[src/rtl/ysyx_22040127_wb_arbiter.sv]
// Write-back arbiter: two small FIFOs (A = ALU, B = LSU) sharing one GPR write port.
// The WBARB_FWD_EN macro adds the single-match forwarding outputs q_fwd_valid/q_fwd_data.
//
// last   | meaning
// SRC_A  | A took the most recent grant; B wins the next tie
// SRC_B  | B took the most recent grant, or reset; A wins the next tie
module ysyx_22040127_wb_arbiter #(
  parameter int DATA_WIDTH = 64,
  parameter int ADDR_WIDTH = 5,
  parameter int DEPTH      = 2
) (
  input  logic                  clk,
  input  logic                  rst,
  input  logic                  a_valid,
  output logic                  a_ready,
  input  logic [ADDR_WIDTH-1:0] a_addr,
  input  logic [DATA_WIDTH-1:0] a_data,
  input  logic                  b_valid,
  output logic                  b_ready,
  input  logic [ADDR_WIDTH-1:0] b_addr,
  input  logic [DATA_WIDTH-1:0] b_data,
  output logic                  rf_wen,
  output logic [ADDR_WIDTH-1:0] rf_waddr,
  output logic [DATA_WIDTH-1:0] rf_wdata,
  input  logic [ADDR_WIDTH-1:0] q_addr,
`ifdef WBARB_FWD_EN
  output logic                  q_fwd_valid,
  output logic [DATA_WIDTH-1:0] q_fwd_data,
`endif
  output logic                  q_hazard
);

  localparam int PW = $clog2(DEPTH);

  typedef enum logic {SRC_A = 1'b0, SRC_B = 1'b1} src_t;

  src_t                  last, last_next;
  logic [1:0]            in_valid, full, empty, push, grant;
  logic [ADDR_WIDTH-1:0] in_addr   [2];
  logic [DATA_WIDTH-1:0] in_data   [2];
  logic [PW:0]           wptr      [2];
  logic [PW:0]           rptr      [2];
  logic [PW:0]           occ       [2];
  logic [ADDR_WIDTH-1:0] mem_addr  [2][DEPTH];
  logic [DATA_WIDTH-1:0] mem_data  [2][DEPTH];
  logic [ADDR_WIDTH-1:0] head_addr [2];
  logic [DATA_WIDTH-1:0] head_data [2];
  logic [DEPTH-1:0]      slot_valid[2];

  assign in_valid = {b_valid, a_valid};
  assign in_addr  = '{a_addr, b_addr};
  assign in_data  = '{a_data, b_data};

  always_comb begin
    for (int s = 0; s < 2; s++) begin
      full[s]      = (wptr[s][PW-1:0] == rptr[s][PW-1:0]) && (wptr[s][PW] != rptr[s][PW]);
      empty[s]     = (wptr[s] == rptr[s]);
      occ[s]       = wptr[s] - rptr[s];
      // Address-0 requests complete the handshake but never occupy a slot.
      push[s]      = in_valid[s] && !full[s] && (in_addr[s] != '0);
      head_addr[s] = mem_addr[s][rptr[s][PW-1:0]];
      head_data[s] = mem_data[s][rptr[s][PW-1:0]];
      for (int i = 0; i < DEPTH; i++)
        slot_valid[s][i] = {1'b0, PW'(i) - rptr[s][PW-1:0]} < occ[s];
    end
  end

  assign a_ready = !full[0];
  assign b_ready = !full[1];

  always_comb begin
    grant[0]  = !empty[0] && (empty[1] || last == SRC_B);
    grant[1]  = !empty[1] && (empty[0] || last == SRC_A);
    last_next = last;
    if (grant[0])      last_next = SRC_A;
    else if (grant[1]) last_next = SRC_B;
  end

  always_ff @(posedge clk or posedge rst) begin
    if (rst) last <= SRC_B;
    else     last <= last_next;
  end

  always_ff @(posedge clk or posedge rst) begin
    if (rst) begin
      for (int s = 0; s < 2; s++) begin
        wptr[s] <= '0;
        rptr[s] <= '0;
      end
    end else begin
      for (int s = 0; s < 2; s++) begin
        if (push[s])  wptr[s] <= wptr[s] + 1'b1;
        if (grant[s]) rptr[s] <= rptr[s] + 1'b1;
      end
    end
  end

  // Storage needs no reset: slot validity comes only from the pointers.
  always_ff @(posedge clk) begin
    for (int s = 0; s < 2; s++) begin
      if (push[s]) begin
        mem_addr[s][wptr[s][PW-1:0]] <= in_addr[s];
        mem_data[s][wptr[s][PW-1:0]] <= in_data[s];
      end
    end
  end

  always_ff @(posedge clk or posedge rst) begin
    if (rst) begin
      rf_wen   <= 1'b0;
      rf_waddr <= '0;
      rf_wdata <= '0;
    end else if (grant[0]) begin
      rf_wen   <= 1'b1;
      rf_waddr <= head_addr[0];
      rf_wdata <= head_data[0];
    end else if (grant[1]) begin
      rf_wen   <= 1'b1;
      rf_waddr <= head_addr[1];
      rf_wdata <= head_data[1];
    end else begin
      rf_wen   <= 1'b0;
    end
  end

  logic                  hit_any, hit_multi;
  logic [DATA_WIDTH-1:0] hit_data;

  always_comb begin
    hit_any   = 1'b0;
    hit_multi = 1'b0;
    hit_data  = '0;
    for (int s = 0; s < 2; s++) begin
      for (int i = 0; i < DEPTH; i++) begin
        if (slot_valid[s][i] && mem_addr[s][i] == q_addr) begin
          if (hit_any) hit_multi = 1'b1;
          hit_any  = 1'b1;
          hit_data = mem_data[s][i];
        end
      end
    end
    if (rf_wen && rf_waddr == q_addr) begin
      if (hit_any) hit_multi = 1'b1;
      hit_any  = 1'b1;
      hit_data = rf_wdata;
    end
    if (q_addr == '0) begin
      hit_any   = 1'b0;
      hit_multi = 1'b0;
    end
  end

  assign q_hazard = hit_any;

`ifdef WBARB_FWD_EN
  assign q_fwd_valid = hit_any && !hit_multi;
  assign q_fwd_data  = (hit_any && !hit_multi) ? hit_data : '0;
`else
  logic unused_fwd;
  assign unused_fwd = hit_multi ^ (^hit_data);
`endif

`ifndef SYNTHESIS
  always_ff @(posedge clk) begin
    if (!rst) begin
      for (int s = 0; s < 2; s++) begin
        assert (occ[s] <= (PW+1)'(DEPTH));
        assert (!(grant[s] && empty[s]));
        assert (!(push[s] && full[s]));
      end
    end
  end
`endif

endmodule
[config.mk]
export PLATFORM = ihp-sg13g2
export DESIGN_NAME = ysyx_22040127_wb_arbiter
export DESIGN_NICKNAME = d
export VERILOG_FILES = /design/src/rtl/ysyx_22040127_wb_arbiter.sv
export SDC_FILE = /design/constraint.sdc
export NUM_CORES = 1
export LEC_CHECK = 0
export BUFFER_PORTS_ARGS = -buffer_cell sg13g2_buf_2
export CAP_MARGIN = 15
export CORE_ASPECT_RATIO = 0.8
export CORE_UTILIZATION = 30
export CTS_BUF_LIST = sg13g2_buf_16
export DETAILED_ROUTE_END_ITERATION = 8
export GPL_TIMING_DRIVEN = 1
export PLACE_DENSITY_LB_ADDON = 0.05
export SYNTH_ARGS = -nofsm -noshare
export SYNTH_HDL_FRONTEND = slang
export SYNTH_SLANG_ARGS = --single-unit
[constraint.sdc]
create_clock -name clk -period 1.77 [get_ports clk]
set_clock_uncertainty 0.2 [all_clocks]
set_input_delay 0 -clock clk [delete_from_list [all_inputs] [get_ports clk]]
set_output_delay 0 -clock clk [all_outputs]
set_load 0.005 [all_outputs]
==> results of run 1 <==
==> flip-flops by register name, indices dropped and copies added, names as in the netlist <==
register and count:
rptr 4, last 1, rf_wdata 64, rf_wen 1
mem_data 256, rf_waddr 5, wptr 4, mem_addr 20
==> cells by family (layout without fill, tap and decap cells) <==
group | Yosys count | after routing | share of synthesized area [%]
buf+inv | 99 | 600 | 3.94
flops | 355 | 355 | 57.6
compound gates | 80 | 80 | 2.83
mux | 483 | 483 | 29.0
simple gates | 169 | 169 | 4.73
other cells | 1 | 276 | 0.0240
xor+xnor | 39 | 39 | 1.87
==> through the flow <==
| stage | hold WS [ns] | instance area (um2) | std cells |
|---|---|---|---|
| after CTS | 0.00811 | 39500 | 2002 |
| after global routing | 0.00298 | 39500 | 2002 |
| final | 0.0790 | 39500 | 2002 |
| after floorplan | -0.0688 | 32200 | 1501 |
| after global placement | 0.000187 | 34500 | 1799 |
| after detailed placement | 0.00243 | 34500 | 1799 |
==> cell usage in the layout (no fill, tap or decap), drive strengths merged <==
cell	instances
a21oi	1
nand4	2
nor2b	2
nand3	72
nor4	2
dfrbpq	355
buf	451
and2	2
nand2	75
a22oi	73
and3	1
mux2	483
xnor2	23
xor2	16
o21ai	6
nor3	4
nor2	2
inv	4
dlygate4sd3	145
nand2b	4
or4	2
or2	1
tiehi	276
==> tightest hold or removal path, stage by stage <==
cell           delay [ns]
dlygate4sd3_1        0.34
buf_2                0.07
mux2_1               0.08
==> cells in the mapped netlist (3+ instances only) <==
| library cell | number |
|---|---|
| a22oi_1 | 73 |
| buf_1 | 36 |
| buf_16 | 3 |
| buf_2 | 23 |
| buf_4 | 24 |
| buf_8 | 9 |
| dfrbpq_1 | 355 |
| inv_1 | 4 |
| mux2_1 | 483 |
| nand2_1 | 75 |
| nand2b_1 | 3 |
| nand3_1 | 72 |
| nor3_1 | 4 |
| o21ai_1 | 6 |
| xnor2_1 | 23 |
| xor2_1 | 16 |
==> timing repair <==
action	CTS	global route
gates resized for setup	2	6
endpoints found under the setup margin	1	46
hold buffers	145	0
setup buffers	0	0
endpoints found under the hold margin	293	0
==> metal layers <==
metal	GRT usage, %	vias up
Metal4	0	0
Metal3	11.3	46
Metal2	16.8	4868
Metal1	-	5995
Metal5	0	-
==> cell type report <==
cell class,count,area [um2]
tie cells,276,2000
flip-flops and latches,355,17400
multi-input cells,771,11600
fillers,5975,59500
inverters,4,23.6
clock buffers,58,2630
repair buffers,538,5870
==> power by group through the flow <==
stage	Clock, uW	Sequential, uW	Combinational, uW
floorplan	0	17900	11100
global placement	0	18600	14700
detailed placement	0	18600	14800
CTS	7410	18500	15100
global route	7720	18800	16400
finish	7250	18400	14800
==> final timing paths <==
| kind | slack, ns | cells past startpoint | to |
|---|---|---|---|
| min in group asynchronous | 0.33 | 4 | rptr[2] |
| hold / removal | 0.08 | 3 | mem_data[0][160] |
| max in group asynchronous | 0.63 | 5 | rf_wdata[61] |
| hold reg to reg | 0.09 | 1 | wptr[3] |
| setup / recovery | 0.09 | 9 | mem_data[0][20] |
| setup reg to reg | 0.10 | 7 | mem_data[0][207] |
==> impl_metrics.toml, run 1 <==
[placed_design]
gp_congestion = 0.475
portBuffers = 219
place_ws_ns = 0.0760
dpl.hpwl_mm = 51.9

[clocking]
path_clk_slew_ns = 0.02
cts_tree = "done"
cts_buffer_depth = 3
root_buffer = "buf_16"
clk_latency_ns = 0.29
cts.sinks = 355
cts_made_buffers = 54
h-tree-depth = 3

[routing]
vias = 10909
drc = 0
drtIter0Drc = 333
wl_metal2_mm = 36.7
post_drt_via_cell_ratio = 5.45
drt-pass1-iter-count = 4
wl_metal3_mm = 29.1
dr.max_layer_used = "Metal4"
ant_nets = 0
routedWlPerCell_um = 33.0
wl_metal4_um = 331
route.final.wire_length_mm = 66.1

[job]
maxCapViolCount = 0

[synth]
avgSynthCellArea_um2 = 24.6
ys_seq_area_share_pct = 57.6
synthCells = 1226
synth.area.top_cells = "dfrbpq_1 58%, mux2_1 29%, a22oi_1 2.6%"
yosysTopAreaCellShare_pct = 57.6
synth_area_um2 = 30200
synthDistinctLibCells = 27
yosys_warnings = 1
synth_largest_area_cell = "dfrbpq_1"
ys_ff_latch = 355
synth-main-ff-cell = "dfrbpq_1"

[cells_and_area]
postLayoutCoreUtil_pct = 39.9
nets = 2147
area_delta_synth_final_pct = 30.9
num_antenna_cells = 0
drive_gt1_share_pct = 16.4

[floorplanning]
start_util_pct = 30.5
fp.dieArea_um2 = 124000
die_w_um = 390
tap_cells = 0
num_rows = 74
die_h_um = 319
coreArea_um2 = 99100
top_level_ports = 220

[timing]
max_freq_mhz = 595
fin_crit_ns = 1.68
hold_violations = 0
worst_slew_pin_slew_ns = 0.304
drv_slew = 0
grt_setup_unrepaired = "yes"
period_share_pct = 94.9
setup-violations-final = 0
worst_slack_ns = 0.0905
fin_setup_tns_ns = 0
timing.slew.headroom_pct = 87.9
drv_fanout = 0

[global_route]
grt_max_degree = 9
grt_pass1_wl_mm = 97.4
grt_pass1_vias = 12558
antenna_found_initial = 0
overflow = 0
grtUsageTotal_pct = 6.92

[setup_path]
start_kind = "input port"
crit_arrival_ns = 1.64
slowest_stage = "dlygate4sd3_1"
crit_type = "input port to flop"
crit_buf_inv = 4
crit-reg2reg-launch = "rptr[0]"
cp-end-kind = "flop"
crit_family = "buffers and inverters"
required_ns = 1.73
cp_slowest_stage_delay_ns = 0.39
crit_path_start = "a_addr[3]"
cp_cell_sequence = "dlygate4sd3_1, buf_2, or4_1, o21ai_1, nor2b_2, nand2_1, buf_4, buf_1, mux2_1"
crit_fanout = 8

[power_and_ir_drop]
ir_worst_vdd_mv = 14.0
intPower_uw = 30100
seqPwrFrac_pct = 45.5
p_leak_uw = 4.02
power_density_nw_per_um2 = 1020
power_frac_clock_pct = 17.9
p_sw_share_pct = 25.7
comb_power_share_pct = 36.6
power_switching_uw = 10400
power_uw = 40500

[worst_hold_path]
min-delay-start = "b_data[32]"
hold_path.class = "input port to flop"

[outcome]
status = "completed"
Power figures use the tool's default switching activity.
==> inputs of run 2 (changes only) <==
clock period = 2.15 ns   (was 1.77 ns; I/O delays follow)
==> run 2 against run 1 <==
  * Setup slack improved by 0.035 ns
  * Critical endpoint is now mem_data[0][177]
  * Sequential share of layout area up 0.33 points
  * Largest cell class unchanged
  * Non-clock buffer count fell by 26
  * Global-route usage shrank 0.066 points
  * Sequential power shrank 17%
==> impl_metrics.toml, run 2 (synthesis results as in run 1) <==
[outcome]
status = "completed"

[cells_and_area]
nets = 2121
layout_common_cells = "483 x mux2_1, 355 x dfrbpq_1, 276 x tiehi, 250 x buf_2, 144 x dlygate4sd3_1"
area_delta_synth_final_pct = 29.9
largest_reg_flops = 256
layout_commonest_cell = "mux2_1"
fill_cells = 6020
final_area_um2 = 39200
drive_gt1_share_pct = 16.2
final_cells = 1976
num_antenna_cells = 0

[global_route]
grt_max_degree = 9
overflow = 0
antenna_found_initial = 0
grtUsageTotal_pct = 6.85
grt_pass1_wl_mm = 96.5
grt_pass1_vias = 12427

[setup_path]
crit_buf_inv = 5
slowest_stage = "dlygate4sd3_1"
cp_cell_sequence = "dlygate4sd3_1, buf_2, or4_1, o21ai_1, dlygate4sd3_1, nor2b_2, nand2_1, buf_2, buf_1, mux2_1"
crit_arrival_ns = 1.99
start_kind = "input port"
cp_slowest_stage_delay_ns = 0.44
cp-end-kind = "flop"
crit_family = "buffers and inverters"
rrSetupSlack_ns = 0.33
crit_type = "input port to flop"
crit_fanout = 8
required_ns = 2.11

[timing]
worst_slew_pin_slew_ns = 0.287
worst_slack_ns = 0.125
hold_violations = 0
max_freq_mhz = 494
grt_setup_unrepaired = "no"
fin_setup_tns_ns = 0
drv_slew = 0
drv_fanout = 0
fin_crit_ns = 2.02
timing.slew.headroom_pct = 88.5
period_share_pct = 94.2
setup-violations-final = 0

[routing]
drtIter0Drc = 330
drt-pass1-iter-count = 4
vias = 10922
routedWlPerCell_um = 33.3
drc = 0
route.final.wire_length_mm = 65.9
ant_nets = 0
post_drt_via_cell_ratio = 5.53

[placed_design]
dpl.hpwl_mm = 50.8
portBuffers = 219
placed_cell_area_um2 = 34200
place_inst = 1774
place_ws_ns = 0.251
gp_congestion = 0.476

[floorplanning]
num_rows = 74
die_h_um = 319
coreArea_um2 = 99100
die_w_um = 390
top_level_ports = 220
fp.dieArea_um2 = 124000
start_util_pct = 30.5
tap_cells = 0

[job]
maxCapViolCount = 0

[clocking]
clk_latency_ns = 0.29
cts_buffer_depth = 3
root_buffer = "buf_16"
cts_made_buffers = 54
cts.sinks = 355
path_clk_slew_ns = 0.03
h-tree-depth = 3
cts_tree = "done"

[power_and_ir_drop]
power_density_nw_per_um2 = 841
p_leak_uw = 4.03
ir_worst_vdd_mv = 11.5
power_uw = 33000

[worst_hold_path]
hold_path.class = "input port to flop"
run 2: changes by cell type in the layout (fill, tap and decap cells not counted), moves of 2 or more:
cell,change
buf_8,-2
buf_2,+5
buf_4,-10
buf_1,-18
run 2: path summary, 6_finish.rpt:
path,from,endpoint,cells past startpoint
max,b_addr[3],mem_data[0][177],10
min,a_data[13],mem_data[0][77],3
max reg2reg,rptr[0],rf_wdata[7],7
min reg2reg,wptr[3],wptr[3],1
max in group asynchronous,rst,rf_wdata[36],6
min in group asynchronous,rst,rf_wdata[47],3
run 2: final cells by class:
type / instances / area [um2] / share of cell area [%]
inverter: 4 / 21.8 / 0.0555
multi-input combinational: 771 / 11600 / 29.6
timing repair buffer: 512 / 5580 / 14.2
sequential: 355 / 17400 / 44.3
tie: 276 / 2000 / 5.10
clock buffer: 58 / 2630 / 6.70
run 2: stage by stage:
step	hold WS [ns]	utilization (%)
2_1_floorplan	-0.0688	-
3_3_place_gp	0.000372	34.6
3_5_place_dp	0.00131	34.6
4_1_cts	0.00748	39.6
5_1_grt	0.00370	39.6
6_report	0.0754	39.6
run 2: what timing repair did:
item | in CTS | in global routing
setup buffers | 0 | 0
endpoints found under the hold margin | 283 | 1
setup endpoints to repair | 0 | 78
hold buffers | 143 | 1
gates resized for setup | 0 | 7
run 2: worst min-delay path: cells and delay by family:
| kind | cells | cell delay (ns) |
|---|---|---|
| buf+inv | 2 | 0.41 |
| mux | 1 | 0.08 |
run 2: layer usage:
| layer | vias to the layer above | routed length (um) | track usage (%) |
|---|---|---|---|
| Metal3 | 44 | 28800 | 11.2 |
| Metal2 | 4946 | 36600 | 16.7 |
| Metal1 | 5930 | - | - |
| Metal5 | - | 15 | 0 |
| Metal4 | 2 | 476 | 0 |
run 2: power by group:
group	internal, uW	switching, uW
Clock	3920	2060
Sequential	13900	1250
Combinational	6670	5190
Total	24500	8500
==> inputs of run 3 (changes only) <==
CORE_ASPECT_RATIO = 2   (was 0.8)
clock period = 1.8 ns   (was 2.15 ns; I/O delays follow)
==> run 3 against run 2 <==
  * Total power grew 21%
  * Sequential share of layout area shrank 0.40 points
  * Register-to-register slack lost 0.19 ns
  * Sequential power grew 19%
  * Cell count grew 1.8%
  * Utilization grew 0.095 points
  * Global-route usage grew 0.14 points
  * Critical path type unchanged
  * Largest cell class unchanged
  * Largest power group unchanged
  * Highest routed layer is now Metal4
==> impl_metrics.toml, run 3 (synthesis results as in run 1) <==
[outcome]
status = "completed"

[timing]
max_freq_mhz = 592
timing.slew.headroom_pct = 87.8
fin_setup_tns_ns = 0
fin_crit_ns = 1.69
worst_slew_pin_slew_ns = 0.306
drv_fanout = 0
hold_violations = 0
whs_ns = 0.0771
setup-violations-final = 0
drv_slew = 0
grt_setup_unrepaired = "no"
period_share_pct = 93.8

[routing]
drt-pass1-iter-count = 4
wl_metal4_um = 204
routedWlPerCell_um = 33.3
route.final.wire_length_mm = 67.0
vias = 11017
ant_nets = 0
post_drt_via_cell_ratio = 5.48
dr.max_layer_used = "Metal4"
wl_metal3_mm = 28.8
wl_metal2_mm = 38.0
drc = 0
drtIter0Drc = 256

[floorplanning]
fp.dieArea_um2 = 125000
top_level_ports = 220
num_rows = 118
coreArea_um2 = 99800
die_w_um = 259
die_h_um = 484
start_util_pct = 30.3
tap_cells = 0

[setup_path]
crit_fanout = 8
crit_arrival_ns = 1.65
crit_path_start = "a_addr[0]"
crit-reg2reg-launch = "rptr[3]"
start_kind = "input port"
crit_top_cell = "buf_4"
slowest_stage = "dlygate4sd3_1"
cp_cell_sequence = "dlygate4sd3_1, buf_2, or4_1, o21ai_1, buf_1, nor2b_2, nand2b_1, buf_4, buf_4, mux2_1"
crit_family = "buffers and inverters"
required_ns = 1.76
crit_type = "input port to flop"
cp_slowest_stage_delay_ns = 0.37
crit_buf_inv = 5
cp-end-kind = "flop"

[power_and_ir_drop]
seqPwrFrac_pct = 45.3
power_uw = 40100
intPower_uw = 29700
comb_power_share_pct = 36.9
power_switching_uw = 10400
ir_worst_vdd_mv = 37.6
power_density_nw_per_um2 = 1010
power_frac_clock_pct = 17.8
p_leak_uw = 4.06
p_sw_share_pct = 25.9

[placed_design]
dpl.hpwl_mm = 53.0
placed_cell_area_um2 = 34600
gp_congestion = 0.502
portBuffers = 219

[cells_and_area]
postLayoutCoreUtil_pct = 39.7
layout_common_cells = "483 x mux2_1, 354 x dfrbpq_1, 276 x tiehi, 255 x buf_2, 142 x dlygate4sd3_1"
fill_cells = 6007
final_area_um2 = 39600
drive_gt1_share_pct = 16.7
layout_commonest_cell = "mux2_1"
num_antenna_cells = 0
largest_reg_flops = 256
nets = 2156
area_delta_synth_final_pct = 31.1

[clocking]
cts_buffer_depth = 3
cts.sinks = 355
path_clk_slew_ns = 0.03
cts_made_buffers = 54
root_buffer = "buf_16"
cts_tree = "done"
clk_latency_ns = 0.29
h-tree-depth = 3

[global_route]
antenna_found_initial = 0
overflow = 0
grtUsageTotal_pct = 6.99
grt_max_degree = 9
grt_pass1_vias = 12534
grt_pass1_wl_mm = 98.5

[worst_hold_path]
hold_path.class = "input port to flop"
min-delay-start = "b_data[48]"

[job]
maxCapViolCount = 0
==> run 3: per-layer routing <==
metal / up-vias / track usage, %
Metal1: 6033 / -
Metal2: 4932 / 17.8
Metal3: 52 / 10.8
Metal4: 0 / 0.0204
Metal5: - / 0
==> run 3: worst paths after layout <==
check,end,slack (ns),cells past startpoint
min,mem_data[0][240],0.08,3
min reg2reg,rptr[3],0.09,1
max in group asynchronous,rf_wdata[62],0.58,5
min in group asynchronous,rptr[1],0.31,3
max,mem_data[0][87],0.11,10
max reg2reg,mem_data[0][116],0.14,7
==> run 3: cell type report <==
cell class | instances | area [um2] | area share, %
Sequential cell | 355 | 17400 | 43.9
Inverter | 4 | 21.8 | 0.0550
Multi-Input combinational cell | 771 | 11600 | 29.3
Tie cell | 276 | 2000 | 5.06
Timing Repair Buffer | 547 | 5940 | 15.0
Clock buffer | 58 | 2630 | 6.64
==> run 3: what timing repair did <==
action                     4_1_cts  5_1_grt
gates resized for setup          2        3
setup buffers                    0        2
gates cloned                     0        0
setup endpoints to repair        1        6
hold buffers                   142        0
hold endpoints to repair       280        0
==> run 3: worst reg2reg max path, stage delays in order (launching register included) <==
cell,delay [ns]
dfrbpq_1,0.20
xnor2_1,0.20
nand2b_1,0.13
nor2b_2,0.14
nand2b_1,0.21
buf_8,0.15
buf_2,0.16
mux2_1,0.16
==> run 3: power groups by stage <==
stage | clock, uW | sequential (uW) | combinational (uW)
after global routing | 7570 | 18500 | 16300
after CTS | 7290 | 18300 | 15100
after floorplan | 0 | 17700 | 10900
final | 7150 | 18100 | 14800
after detailed placement | 0 | 18300 | 14800
after global placement | 0 | 18300 | 14700
==> run 3: per-stage QoR <==
step	worst slack [ns]	cells
CTS	0.00427	2009
global route	0.0122	2011
global placement	0.0657	1809
floorplan	0.0209	1501
finish	0.111	2011
detailed placement	0.0430	1809
